$ cat src/rtl/fetch_pkg.sv
// fetch_pkg: shared types and constants for the instruction-fetch stage.
package fetch_pkg;
  localparam int FETCH_DEPTH = 2;
  localparam int PC_INCR = 4;
  localparam int ENTRY_AWIDTH = 32;
  localparam int ENTRY_DWIDTH = 32;
  typedef enum logic {RUN, DRAIN} fetch_state_e;
  typedef struct packed {
    logic [ENTRY_AWIDTH-1:0] pc;
    logic [ENTRY_DWIDTH-1:0] insn;
  } fetch_entry_t;
endpackage

$ cat src/rtl/fetch_fifo.sv
// fetch_fifo: small synchronous FIFO of fetch entries with same-cycle push/pop and clear.
module fetch_fifo
  import fetch_pkg::*;
#(
  parameter int DEPTH = FETCH_DEPTH
) (
  input  logic                         clk,
  input  logic                         rst,
  input  logic                         i_push,
  input  logic                         i_pop,
  input  logic                         i_clear,
  input  fetch_entry_t                 i_data,
  output logic                         o_full,
  output logic                         o_empty,
  output logic [$clog2(DEPTH+1)-1:0]   o_count,
  output fetch_entry_t                 o_head
);
  localparam int PW = DEPTH > 1 ? $clog2(DEPTH) : 1;
  localparam int CW = $clog2(DEPTH + 1);
  fetch_entry_t r_mem [DEPTH];
  logic [PW-1:0] r_rd, r_wr;
  logic [CW-1:0] r_cnt;
  logic w_push, w_pop;
  assign w_pop = i_pop && r_cnt != '0;
  assign w_push = i_push && (r_cnt != CW'(DEPTH) || w_pop);
  assign o_empty = r_cnt == '0;
  assign o_full = r_cnt == CW'(DEPTH);
  assign o_count = r_cnt;
  assign o_head = r_mem[r_rd];
  always_ff @(posedge clk) begin
    if (w_push && !i_clear) r_mem[r_wr] <= i_data;
  end
  always_ff @(posedge clk) begin
    if (rst || i_clear) begin
      r_rd <= '0;
      r_wr <= '0;
      r_cnt <= '0;
    end else begin
      r_rd <= !w_pop ? r_rd : r_rd == PW'(DEPTH - 1) ? '0 : r_rd + 1'b1;
      r_wr <= !w_push ? r_wr : r_wr == PW'(DEPTH - 1) ? '0 : r_wr + 1'b1;
      r_cnt <= r_cnt + CW'(w_push) - CW'(w_pop);
    end
  end
endmodule

$ cat src/rtl/fetch_unit.sv
// fetch_unit: PC owner issuing in-order imem requests, 2-entry decode queue, redirect squash.
// Defining FETCH_PERF_EN adds fetch_count_o / flush_count_o performance counters.
module fetch_unit
  import fetch_pkg::*;
#(
  parameter int                DWIDTH   = 32,
  parameter int                AWIDTH   = 32,
  parameter logic [AWIDTH-1:0] BASEADDR = 32'h0100_0000,
  parameter int                DEPTH    = FETCH_DEPTH
) (
  input  logic              clk,
  input  logic              reset,
  input  logic              redirect_i,
  input  logic [AWIDTH-1:0] redirect_pc_i,
  output logic              imem_req_valid_o,
  input  logic              imem_req_ready_i,
  output logic [AWIDTH-1:0] imem_addr_o,
  input  logic              imem_rsp_valid_i,
  input  logic [DWIDTH-1:0] imem_rsp_data_i,
  output logic              insn_valid_o,
  input  logic              insn_ready_i,
  output logic [DWIDTH-1:0] insn_o,
`ifdef FETCH_PERF_EN
  output logic [31:0]       fetch_count_o,
  output logic [31:0]       flush_count_o,
`endif
  output logic [AWIDTH-1:0] pc_o
);
  localparam int CW = $clog2(DEPTH + 1);
  fetch_state_e r_state, w_state_nxt;
  logic [AWIDTH-1:0] r_pc, w_pc_nxt;
  logic [CW-1:0] r_outst, w_outst_nxt, r_drop, w_drop_nxt;
  logic [CW-1:0] w_tag_cnt, w_out_cnt;
  logic [CW:0] w_used;
  logic w_accept, w_run_rsp, w_pop;
  logic w_tag_full, w_tag_empty, w_out_full, w_out_empty;
  fetch_entry_t w_tag_in, w_tag_head, w_out_in, w_out_head;

  // A head leaving this cycle frees its slot, which sustains one fetch per cycle.
  assign w_used = {1'b0, r_outst} + {1'b0, w_out_cnt} - {{CW{1'b0}}, w_pop};
  assign imem_req_valid_o = !reset && !redirect_i && r_state == RUN && w_used < (CW+1)'(DEPTH);
  assign imem_addr_o = r_pc;
  assign w_accept = imem_req_valid_o && imem_req_ready_i;
  assign w_run_rsp = imem_rsp_valid_i && r_state == RUN && !redirect_i;
  assign insn_valid_o = !w_out_empty && !redirect_i;
  assign w_pop = insn_valid_o && insn_ready_i;
  assign insn_o = w_out_empty ? '0 : w_out_head.insn;
  assign pc_o = w_out_empty ? '0 : w_out_head.pc;
  assign w_tag_in = '{pc: r_pc, insn: '0};
  // Tag entries carry a zero insn field, so OR-ing merges in the returned word.
  assign w_out_in = w_tag_head | fetch_entry_t'({{ENTRY_AWIDTH{1'b0}}, imem_rsp_data_i});

  always_comb begin
    w_pc_nxt = redirect_i ? {redirect_pc_i[AWIDTH-1:2], 2'b00} : w_accept ? r_pc + AWIDTH'(PC_INCR) : r_pc;
    w_outst_nxt = r_outst + CW'(w_accept) - CW'(imem_rsp_valid_i);
    w_drop_nxt = redirect_i ? w_outst_nxt : r_state == DRAIN ? r_drop - CW'(imem_rsp_valid_i) : r_drop;
    w_state_nxt = w_drop_nxt != '0 ? DRAIN : RUN;
  end

  always_ff @(posedge clk) begin
    if (reset) r_state <= RUN;
    else r_state <= w_state_nxt;
  end

  always_ff @(posedge clk) begin
    if (reset) begin
      r_pc <= BASEADDR;
      r_outst <= '0;
      r_drop <= '0;
    end else begin
      r_pc <= w_pc_nxt;
      r_outst <= w_outst_nxt;
      r_drop <= w_drop_nxt;
    end
  end

  fetch_fifo #(.DEPTH(DEPTH)) u_tag_q (
    .clk     (clk),
    .rst     (reset),
    .i_push  (w_accept),
    .i_pop   (w_run_rsp),
    .i_clear (redirect_i),
    .i_data  (w_tag_in),
    .o_full  (w_tag_full),
    .o_empty (w_tag_empty),
    .o_count (w_tag_cnt),
    .o_head  (w_tag_head)
  );

  fetch_fifo #(.DEPTH(DEPTH)) u_out_q (
    .clk     (clk),
    .rst     (reset),
    .i_push  (w_run_rsp),
    .i_pop   (w_pop),
    .i_clear (redirect_i),
    .i_data  (w_out_in),
    .o_full  (w_out_full),
    .o_empty (w_out_empty),
    .o_count (w_out_cnt),
    .o_head  (w_out_head)
  );

`ifdef FETCH_PERF_EN
  logic [31:0] r_fetch_cnt, r_flush_cnt;
  always_ff @(posedge clk) begin
    if (reset) begin
      r_fetch_cnt <= '0;
      r_flush_cnt <= '0;
    end else begin
      r_fetch_cnt <= r_fetch_cnt + 32'(w_pop);
      r_flush_cnt <= r_flush_cnt + 32'(redirect_i);
    end
  end
  assign fetch_count_o = r_fetch_cnt;
  assign flush_count_o = r_flush_cnt;
`endif

  assert property (@(posedge clk) disable iff (reset) imem_rsp_valid_i |-> r_outst != '0);
  assert property (@(posedge clk) disable iff (reset) w_accept |-> !w_tag_full);
  assert property (@(posedge clk) disable iff (reset) w_run_rsp |-> !w_tag_empty && (!w_out_full || w_pop));
  assert property (@(posedge clk) disable iff (reset) r_state == RUN |-> w_tag_cnt == r_outst);
endmodule

$ cat config.mk
export PLATFORM = ihp-sg13g2
export DESIGN_NAME = fetch_unit
export DESIGN_NICKNAME = d
export VERILOG_FILES = /design/src/rtl/fetch_pkg.sv /design/src/rtl/fetch_fifo.sv /design/src/rtl/fetch_unit.sv
export SDC_FILE = /design/constraint.sdc
export NUM_CORES = 1
export LEC_CHECK = 0
export ABC_CLOCK_PERIOD_IN_PS = 1400
export BUFFER_PORTS_ARGS = -buffer_cell sg13g2_buf_2
export CAP_MARGIN = 40
export CORE_ASPECT_RATIO = 0.5
export CORE_MARGIN = 22
export CORE_UTILIZATION = 51
export CTS_CLUSTER_SIZE = 7
export DETAILED_ROUTE_END_ITERATION = 12
export PLACE_DENSITY = 0.85
export SKIP_LAST_GASP = 1
export SLEW_MARGIN = 30
export SYNTH_ARGS = -nofsm -noshare
export SYNTH_HDL_FRONTEND = slang
export SYNTH_SLANG_ARGS = --single-unit
$ cat constraint.sdc
create_clock -name clk -period 1.4 [get_ports clk]
set_input_delay 0.07 -clock clk [delete_from_list [all_inputs] [get_ports clk]]
set_output_delay 0.07 -clock clk [all_outputs]
set_load 0.005 [all_outputs]
# Word-level counts from Yosys, hierarchy flattened
# Memories as Yosys holds them, arrays and structs flattened. A register that Yosys moved wholly into a read port is not among the register bits.
# Index checks and enable logic that the tools add are counted.
[totals]
register_bits = 45
mem_bits_rw = 192
input_bits = 70
out_inout_bits = 98
word_cells = 77
n_memories = 2
[memory_table]
columns = ["name", "words", "width", "read_ports", "rd_clocked_by_memory_dff", "wr", "line", "rtl"]
rows = [
  ["u_out_q.r_mem", 2, 64, 1, 1, 1, "fetch_fifo.sv:20", "fetch_entry_t r_mem [DEPTH];"],
  ["u_tag_q.r_mem", 2, 32, 1, 1, 1, "fetch_fifo.sv:20", ""],
]
[op_classes]
n_addsub = 14
magnitude_cmp = 1
n_eq_ne = 2
n_mux = 19
n_bitwise = 2
n_reduce_logical = 26
[ops]
columns = ["cell", "n"]
rows = [
  ["$mux 32", 4],
  ["$or 64x32->64", 1],
  ["$add 32x3->32 const B", 1],
  ["$logic_and 1x1->1", 14],
  ["$mux 1", 13],
  ["$reduce_bool 2->1", 4],
  ["$sub 2x1->2", 4],
  ["$add 2x1->2", 3],
  ["$add 1x1->1 const B", 4],
  ["$mux 2", 2],
  ["$ne 2x2->1 const B", 2],
  ["$add 2x2->3", 1],
  ["$logic_not 1->1", 3],
  ["$logic_or 1x1->1", 3],
  ["$lt 3x2->1 const B", 1],
  ["$sub 3x1->3", 1],
  ["$logic_not 2->1", 1],
  ["$reduce_or 2->1", 1],
  ["$not 1->1", 1],
]

# Depth between registers and ports, before layout
# Gate-level depths: netlist of the first run.
[depth]
ltp_word = 13
ltp_mapped = 12
depth_no_buf = 6

# Hierarchy
# Synthesis of the first run repeated with hierarchy kept, for this count alone.
[unflattened]
cells_unflattened = 1167
hier_area_um2 = 27329.8
[modules_own_cells]
columns = ["module", "instances", "cells_per_inst", "area_each_um2", "seq_area_each_um2"]
rows = [
  ["fetch_fifo", 2, 378, 11022.5, 6515.5],
  ["fetch_unit", 1, 411, 5284.8, 1714.6],
]

# Least setup slack after synthesis of the first run
# Ideal clock, no wire load.
[synth_path]
kind = "register to register"
from = "register r_pc[3] (netlist: imem_addr_o[3])"
to = "register r_pc[17] (netlist: imem_addr_o[17])"
setup_time_ps = 126
arrival_time_ps = 1273
required_time_ps = 1274
path_slack_ps = 1
stages_incl_launch_ff = 10
n_path_buf = 3
synth_period_minus_slack_ps = 1399
path_cell_list = "dfrbpq_1 buf_8 and3_1 buf_8 nand4_1 buf_4 nor4_2 nand4_1 mux2_1 a21oi_2"
[synth_via]
elab_chain_len = 3
[synth_lines]
columns = ["element", "line", "rtl"]
rows = [
  ["from (decl)", "fetch_unit.sv:31", "logic [AWIDTH-1:0] r_pc, w_pc_nxt;"],
  ["from (signal assigned)", "fetch_unit.sv:71", "r_pc <= w_pc_nxt;"],
  ["$add 32x3->32", "fetch_unit.sv:54", "w_pc_nxt = redirect_i ? {redirect_pc_i[AWIDTH-1:2], 2'b00} : w_accept ? r_pc + AWIDTH'(PC_INCR) : r_pc;"],
  ["$mux 32 (2 in a row)", "fetch_unit.sv:54", ""],
]
# No other way between the ends. The select of a mux whose other input is x is not followed.
# A chain may end at the register's enable or synchronous reset.

# Final worst setup path of the first run
[layout_path]
from = "register r_state"
to = "register u_tag_q.r_wr"
[layout_via]
elab_chain_len = 6
elab_cells_between_ends = 9
classes_between = "bitwise: 1; reduce/logical: 8"
[layout_lines]
columns = ["element", "line", "rtl"]
rows = [
  ["from (decl)", "fetch_unit.sv:30", "fetch_state_e r_state, w_state_nxt;"],
  ["from (signal assigned)", "fetch_unit.sv:62", "else r_state <= w_state_nxt;"],
  ["$not 1->1 (*)", "fetch_unit.sv:41, fetch_unit.sv:44", ""],
  ["$logic_and 1x1->1 (2 in a row)", "fetch_unit.sv:44", "assign w_run_rsp = imem_rsp_valid_i && r_state == RUN && !redirect_i;"],
  ["$logic_and 1x1->1", "fetch_fifo.sv:24", "assign w_pop = i_pop && r_cnt != '0;"],
  ["$logic_or 1x1->1", "fetch_fifo.sv:25", "assign w_push = i_push && (r_cnt != CW'(DEPTH) || w_pop);"],
  ["$logic_and 1x1->1 (*)", "fetch_fifo.sv:25", ""],
  ["to (signal assigned)", "fetch_fifo.sv:40", "r_wr <= !w_push ? r_wr : r_wr == PW'(DEPTH - 1) ? '0 : r_wr + 1'b1;"],
  ["to (decl)", "fetch_fifo.sv:21", "logic [PW-1:0] r_rd, r_wr;"],
]
# Mark *: on every way between the ends. The rest lies on a longest branch, timed or not.

==> summary.txt, run 1 <==
Setup path
  – Crit. End Element: flop
  – Worst endpoint data arrival time: 1530 ps
  – RR Startpoint: r_state
  – FF-to-FF path depth: 11
  – Reg-to-Reg End: u_tag_q.r_wr
  – Setup slack, reg-to-reg: 10 ps
  – Setup CP Type: flop to flop
  – Critical path required time: 1540 ps
  – Worst-path fanout max: 5
  – Crit path launch type: flop

Flow run
  – Maxcap violations: 0

Yosys
  – Mapped Area: 20100 um2
  – Cell variety after synth: 36
  – Mapped Cells: 1076
  – Most frequent cell after synthesis: dfrbpq_1
  – Top_reg_cell synth: dfrbpq_1
  – Synth top area cells: dfrbpq_1 (56%), mux2_1 (12%), a21oi_1 (7.1%), nand2_1 (4.1%), nand2b_1 (3.1%)
  – Yosys reg bits: 229
  – Most frequent cells after synthesis: dfrbpq_1 (229), a21oi_1 (157), mux2_1 (129)
  – Average cell area after synthesis: 18.6 um2
  – Register area share after synthesis: 0.559
  – Yosys top cell by area: dfrbpq_1
  – Synth warn: 1
  – Synth top area share: 0.559

Power and ir drop
  – Leak: 947 nW
  – Maximum vdd ir drop: 14600 uV
  – Overall Power: 19.7 mW
  – Power Density: 734 nW/um2

GRT
  – Initial antenna violation count: 0
  – Largest net degree at the start of global routing: 9
  – Grt total ovfl: 0
  – GRT Total Usage: 0.0930
  – Number of global-route vias before repair: 9343
  – First-pass GRT wire length: 66500 um

Routing
  – Vias: 9420
  – Wl on Metal2: 25500 um
  – DR top layer: Metal5
  – DRT Pass-1 Iters: 5
  – DRC viols: 0
  – WL/cell: 27.0 um
  – Antenna Nets Post-Route: 0
  – Vias per Instance: 5.79
  – Drt first-iter violations: 483
  – Metal4 WL: 1580 um
  – Metal3 wire len: 16900 um
  – WL final: 44000 um

Final layout
  – Area growth from synthesis to final layout: 33.6%
  – Share of layout cells above drive strength 1: 0.170
  – Layout Nets: 1691
  – Antenna cells: 0

Floorplan
  – N_taps: 0
  – DIE HEIGHT: 184 um
  – Core ar.: 38100 um2
  – Site Rows: 36
  – I/O pin total: 168
  – Starting Density: 0.526
  – Die Wd: 324 um
  – Die area: 59800 um2

Timing
  – Fin crit share: 0.992
  – Final WS setup: 10.7 ps
  – Fin. max-slew vios: 0
  – RSZ-0062 raised after global routing: yes
  – Worst clock skew: 6.61 ps
  – Max-fanout violation count: 0
  – Final setup fails: 0
  – Least-Margin Pin Slew: 265 ps
  – Fin crit period: 1390 ps
  – Final hold vios: 0
  – Slew margin rel.: 0.894
  – Max Fclk: 720 MHz

Placement
  – Post-place setup slack: -23.6 ps
  – Port bufs: 161
  – Final RePlAce weighted congestion: 0.523
  – Hpwl dp: 31900 um

Clocking
  – Skew-Pair Late Insertion Delay: 260 ps
  – CTS buffer count: 42
  – Clk sinks: 229
  – Worst-path clk slew: 20 ps
  – Clock buffer depth: 3
  – CTS root buf: buf_16
  – CTS tree: done
  – H-tree depth: 3

Status
  – Outcome: complete, no violations

Hold path
  – Hold path endpoint: imem_addr_o[20]
  – HP Class: input pin to flop
  – Min-delay src: redirect_pc_i[20]
  – Hold path depth: 3
[sequential cells by signal (all words and copies together) (netlist names), named ones only]
| register | count |
|---|---|
| u_out_q.r_mem | 124 |
| u_out_q.r_wr | 1 |
| r_drop | 2 |
| u_out_q.o_count | 2 |
| u_out_q.r_rd | 1 |
| u_tag_q.r_wr | 1 |
| r_state | 1 |
| imem_addr_o | 30 |
| u_tag_q.r_rd | 1 |
| u_tag_q.r_mem | 60 |
| r_outst | 2 |
| u_tag_q.o_count | 2 |
[cell families after synthesis]
| group | synth area share |
|---|---|
| AO/OA/AOI/OAI | 0.108 |
| XOR/XNOR | 0.0152 |
| buffers and inverters | 0.0507 |
| flip-flops | 0.559 |
| multiplexers | 0.117 |
| other | 0.000724 |
| AND/OR/NAND/NOR | 0.149 |
[critical path, cell delays in order (launching register included)]
cell      delay, ps
dfrbpq_1        180
nor3_2          100
nand3b_1        150
or3_2           250
a21oi_2         110
buf_1            90
buf_1            60
buf_1            70
buf_1            70
buf_1            60
nand2b_1         70
a21oi_1          60
[metal layers]
metal   vias up  track usage
Metal1     4700            -
Metal5        -            0
Metal4        3     0.000804
Metal2     4388        0.258
Metal3      329        0.129
[where the power goes]
group	total (mW)	internal, mW	switching [mW]
clock	7.25	5.08	2.17
sequential	10.7	10.3	0.399
combinational	1.74	0.889	0.848
[worst max-delay path by stage]
stage,start,end,slack [ps]
6_report,r_state,u_tag_q.r_wr,10
5_1_grt,r_state,u_tag_q.r_wr,-60
4_1_cts,u_out_q.o_count[0],u_tag_q.r_mem[1][7],4
3_5_place_dp,u_out_q.o_count[1],u_tag_q.r_mem[1][13],-20
3_3_place_gp,imem_addr_o[12],imem_addr_o[17],20
2_1_floorplan,imem_addr_o[3],imem_addr_o[17],0.7
[cells in the final DEF (no fill, tap or decap), drive strengths merged, types with 9 or more instances in the layout]
cell           n
a21oi        159
a22oi         12
buf          376
dfrbpq       229
dlygate4sd3   45
inv           10
mux2         129
nand2        114
nand2b        69
nand4         10
nor2          68
nor2b         39
nor3          11
o21ai         56
tiehi        229
xnor2         12
xor2           9
[area by class of cell]
cell class | count | area [um2]
Clock inverter | 1 | 7.26
Sequential cell | 229 | 11200
Inverter | 9 | 49.0
Tie cell | 233 | 1690
Fill cell | 1548 | 11400
Multi-Input combinational cell | 734 | 7890
Clock buffer | 49 | 2220
Timing Repair Buffer | 372 | 3710
[metrics by stage]
stage | instances | util | area [um2] | hold WS, ps | TNS, ps
finish | 1627 | 0.702 | 26800 | 28.9 | 0
global route | 1627 | 0.702 | 26800 | 5.30 | -1480
CTS | 1610 | 0.695 | 26500 | 3.71 | 0
detailed placement | 1514 | 0.617 | 23500 | 260 | -93.1
global placement | 1514 | 0.617 | 23500 | 255 | 0
floorplan | 1307 | - | 21700 | 180 | 0
[what timing repair did]
action	in CTS	in global routing
setup endpoints to repair	27	164
resized for setup	2	35
setup buffers	1	17
hold buffers	45	0
pin swaps	1	7
hold endpoints to repair	75	0
No activity file was read; power rests on OpenSTA's default activity.
==> inputs of run 2 (changes only) <==
- ABC_CLOCK_PERIOD_IN_PS: 1400 -> 1450
- PLACE_DENSITY: 0.85 -> 0.82
- clock period: 1.4 -> 1.45 ns (I/O delays scaled with it)
==> run 2 against run 1 <==
Compared with the run above:
- routed wire length decreased by 4.1%
- global-route usage decreased by 0.17 points
- utilization decreased by 0.44 points
- count of clock-buffer cells in the layout unchanged
- die area unchanged
- clock skew increased by 0.68 ps
- largest cell class unchanged
==> summary.txt, run 2 (synthesized netlist as in run 1, its figures left out) <==
Routing
  – Metal3 wire len: 16600 um (-1.8%)
  – WL/cell: 26.2 um (-3.0%)
  – DR top layer: Metal5
  – Vias: 8963 (-4.9%)
  – Wl on Metal2: 24200 um (-4.9%)
  – WL final: 42200 um (-4.1%)
  – Antenna Nets Post-Route: 0 (unchanged)
  – DRT Pass-1 Iters: 5 (unchanged)
  – Drt first-iter violations: 517 (+7.0%)
  – Vias per Instance: 5.57 (-3.7%)
  – DRC viols: 0 (unchanged)
  – Metal4 WL: 1310 um (-17%)

Final layout
  – Post-route cell area: 26600 um2 (-0.63%)
  – Share of layout cells above drive strength 1: 0.169 (-0.00111)
  – Area growth from synthesis to final layout: 32.7%
  – Layout Nets: 1672 (-1.1%)
  – Most frequent cells in the layout: dfrbpq_1 (229), tiehi (229), buf_2 (182), a21oi_1 (157), mux2_1 (129)
  – Antenna cells: 0 (unchanged)
  – Max reg flops: 124 (unchanged)
  – Top reg by flops: u_out_q.r_mem

Setup path
  – Setup slack, reg-to-reg: 20 ps (about the same)
  – Crit. End Element: flop
  – Reg-to-Reg End: imem_addr_o[26]
  – RR Startpoint: imem_addr_o[8]
  – Worst-path fanout max: 5 (unchanged)
  – Worst endpoint data arrival time: 1560 ps (+30 ps)
  – Setup crit end: imem_addr_o[26]
  – CP startpoint: imem_addr_o[8]
  – Crit path launch type: flop
  – Critical path required time: 1580 ps (+40 ps)
  – FF-to-FF path depth: 8 (-3)
  – Setup CP Type: flop to flop

Clocking
  – CTS tree: done
  – Worst-path clk slew: 20 ps (about the same)
  – CTS root buf: buf_16
  – Skew-Pair Late Insertion Delay: 260 ps (about the same)
  – H-tree depth: 3 (unchanged)
  – Clock buffer depth: 3 (unchanged)
  – Clk sinks: 229 (unchanged)
  – CTS buffer count: 42 (unchanged)

Floorplan
  – Site Rows: 36 (unchanged)
  – N_taps: 0 (unchanged)
  – Die area: 59800 um2 (unchanged)
  – DIE HEIGHT: 184 um (unchanged)
  – Core ar.: 38100 um2 (unchanged)
  – Die Wd: 324 um (unchanged)
  – Starting Density: 0.526 (unchanged)
  – I/O pin total: 168 (unchanged)

Power and ir drop
  – Clock group share of total power: 0.370 (about the same)
  – Overall Power: 18.9 mW (-3.7%)
  – Leak: 941 nW (-0.64%)
  – Power Density: 711 nW/um2 (-3.1%)
  – Reg power frac: 0.544 (about the same)
  – Power Internal: 15.7 mW (-3.5%)
  – Combinational cell fraction of total power: 0.086 (-0.002)
  – Psw: 3.26 mW (-4.6%)
  – Maximum vdd ir drop: 15900 uV (+8.9%)
  – Sw Share: 0.172 (-0.00158)

GRT
  – Number of global-route vias before repair: 9329 (-0.15%)
  – Initial antenna violation count: 0 (unchanged)
  – First-pass GRT wire length: 65100 um (-2.1%)
  – GRT Total Usage: 0.0913 (-0.00170)
  – Grt total ovfl: 0 (unchanged)
  – Largest net degree at the start of global routing: 9 (unchanged)

Timing
  – Final setup fails: 0 (unchanged)
  – Final hold vios: 0 (unchanged)
  – Worst clock skew: 7.29 ps (+0.676 ps)
  – Final WS setup: 21.2 ps (+10.6 ps)
  – Fin crit period: 1430 ps (+39.4 ps)
  – Fin crit share: 0.985 (-0.00702)
  – Fin. max-slew vios: 0 (unchanged)
  – Slew margin rel.: 0.887 (-0.00719)
  – Least-Margin Pin Slew: 283 ps (+18.0 ps)
  – RSZ-0062 raised after global routing: yes
  – Max Fclk: 700 MHz (-2.8%)
  – Max-fanout violation count: 0 (unchanged)

Placement
  – Placed Area: 23600 um2 (+0.31%)
  – Port bufs: 161 (unchanged)
  – Hpwl dp: 31100 um (-2.5%)
  – Final RePlAce weighted congestion: 0.528 (+1.0%)
  – Post-place setup slack: 17.0 ps (+40.5 ps)

Flow run
  – Maxcap violations: 0 (unchanged)

Status
  – Outcome: complete, no violations

Hold path
  – HP Class: input pin to flop
## run 2: cell type report
type	count	area [um2]
multi-input cells	734	7840
clock buffers	49	2220
repair buffers	353	3590
flip-flops and latches	229	11200
clock inverters	1	7.26
fillers	1628	11500
tie cells	233	1690
inverters	9	50.8
## run 2: metrics by stage
step / std cells / util / TNS, ps / hold slack [ps]
floorplan: 1307 / - / 0 / 182
global placement: 1511 / 0.619 / 0 / 257
detailed placement: 1511 / 0.619 / 0 / 258
CTS: 1603 / 0.695 / 0 / 1.91
global route: 1608 / 0.698 / -234 / 9.34
finish: 1608 / 0.698 / 0 / 28.2
## run 2: worst min-delay path by stage
stage / from / endpoint / slack [ps] / cells after the start
floorplan: redirect_pc_i[11] / imem_addr_o[11] / 180 / 2
global placement: redirect_pc_i[20] / imem_addr_o[20] / 260 / 3
detailed placement: redirect_pc_i[20] / imem_addr_o[20] / 260 / 3
CTS: redirect_pc_i[6] / imem_addr_o[6] / 2 / 3
global route: redirect_pc_i[26] / imem_addr_o[26] / 9 / 3
finish: imem_rsp_data_i[29] / u_out_q.r_mem[0][29] / 30 / 2
## run 2: power groups by stage
stage               logic [mW]  registers (mW)  clock network (mW)
finish                    1.64            10.3                7.01
global route              1.83            10.4                7.28
CTS                       1.62            10.3                7.04
detailed placement        1.51            10.4                   0
global placement          1.44            10.3                   0
floorplan                 1.08            10.2                   0
## run 2: worst max-delay path: stages, from the launching register on
cell and delay (ps):
dfrbpq_1 180, and4_1 190, nand4_1 120, buf_2 120
buf_1 130, or4_1 200, nor2_1 150, xnor2_1 130
a21oi_1 80
## run 2: repair_timing
| item | in CTS | in global routing |
|---|---|---|
| hold buffers | 42 | 0 |
| gates resized for setup | 3 | 13 |
| endpoints found under the hold margin | 64 | 0 |
| endpoints found under the setup margin | 16 | 91 |
| pin swaps | 0 | 3 |
| setup buffers | 0 | 5 |
## run 2: layer usage
layer,up-vias,track usage
Metal1,4674,-
Metal4,5,0.00329
Metal2,4082,0.245
Metal5,-,0
Metal3,202,0.132
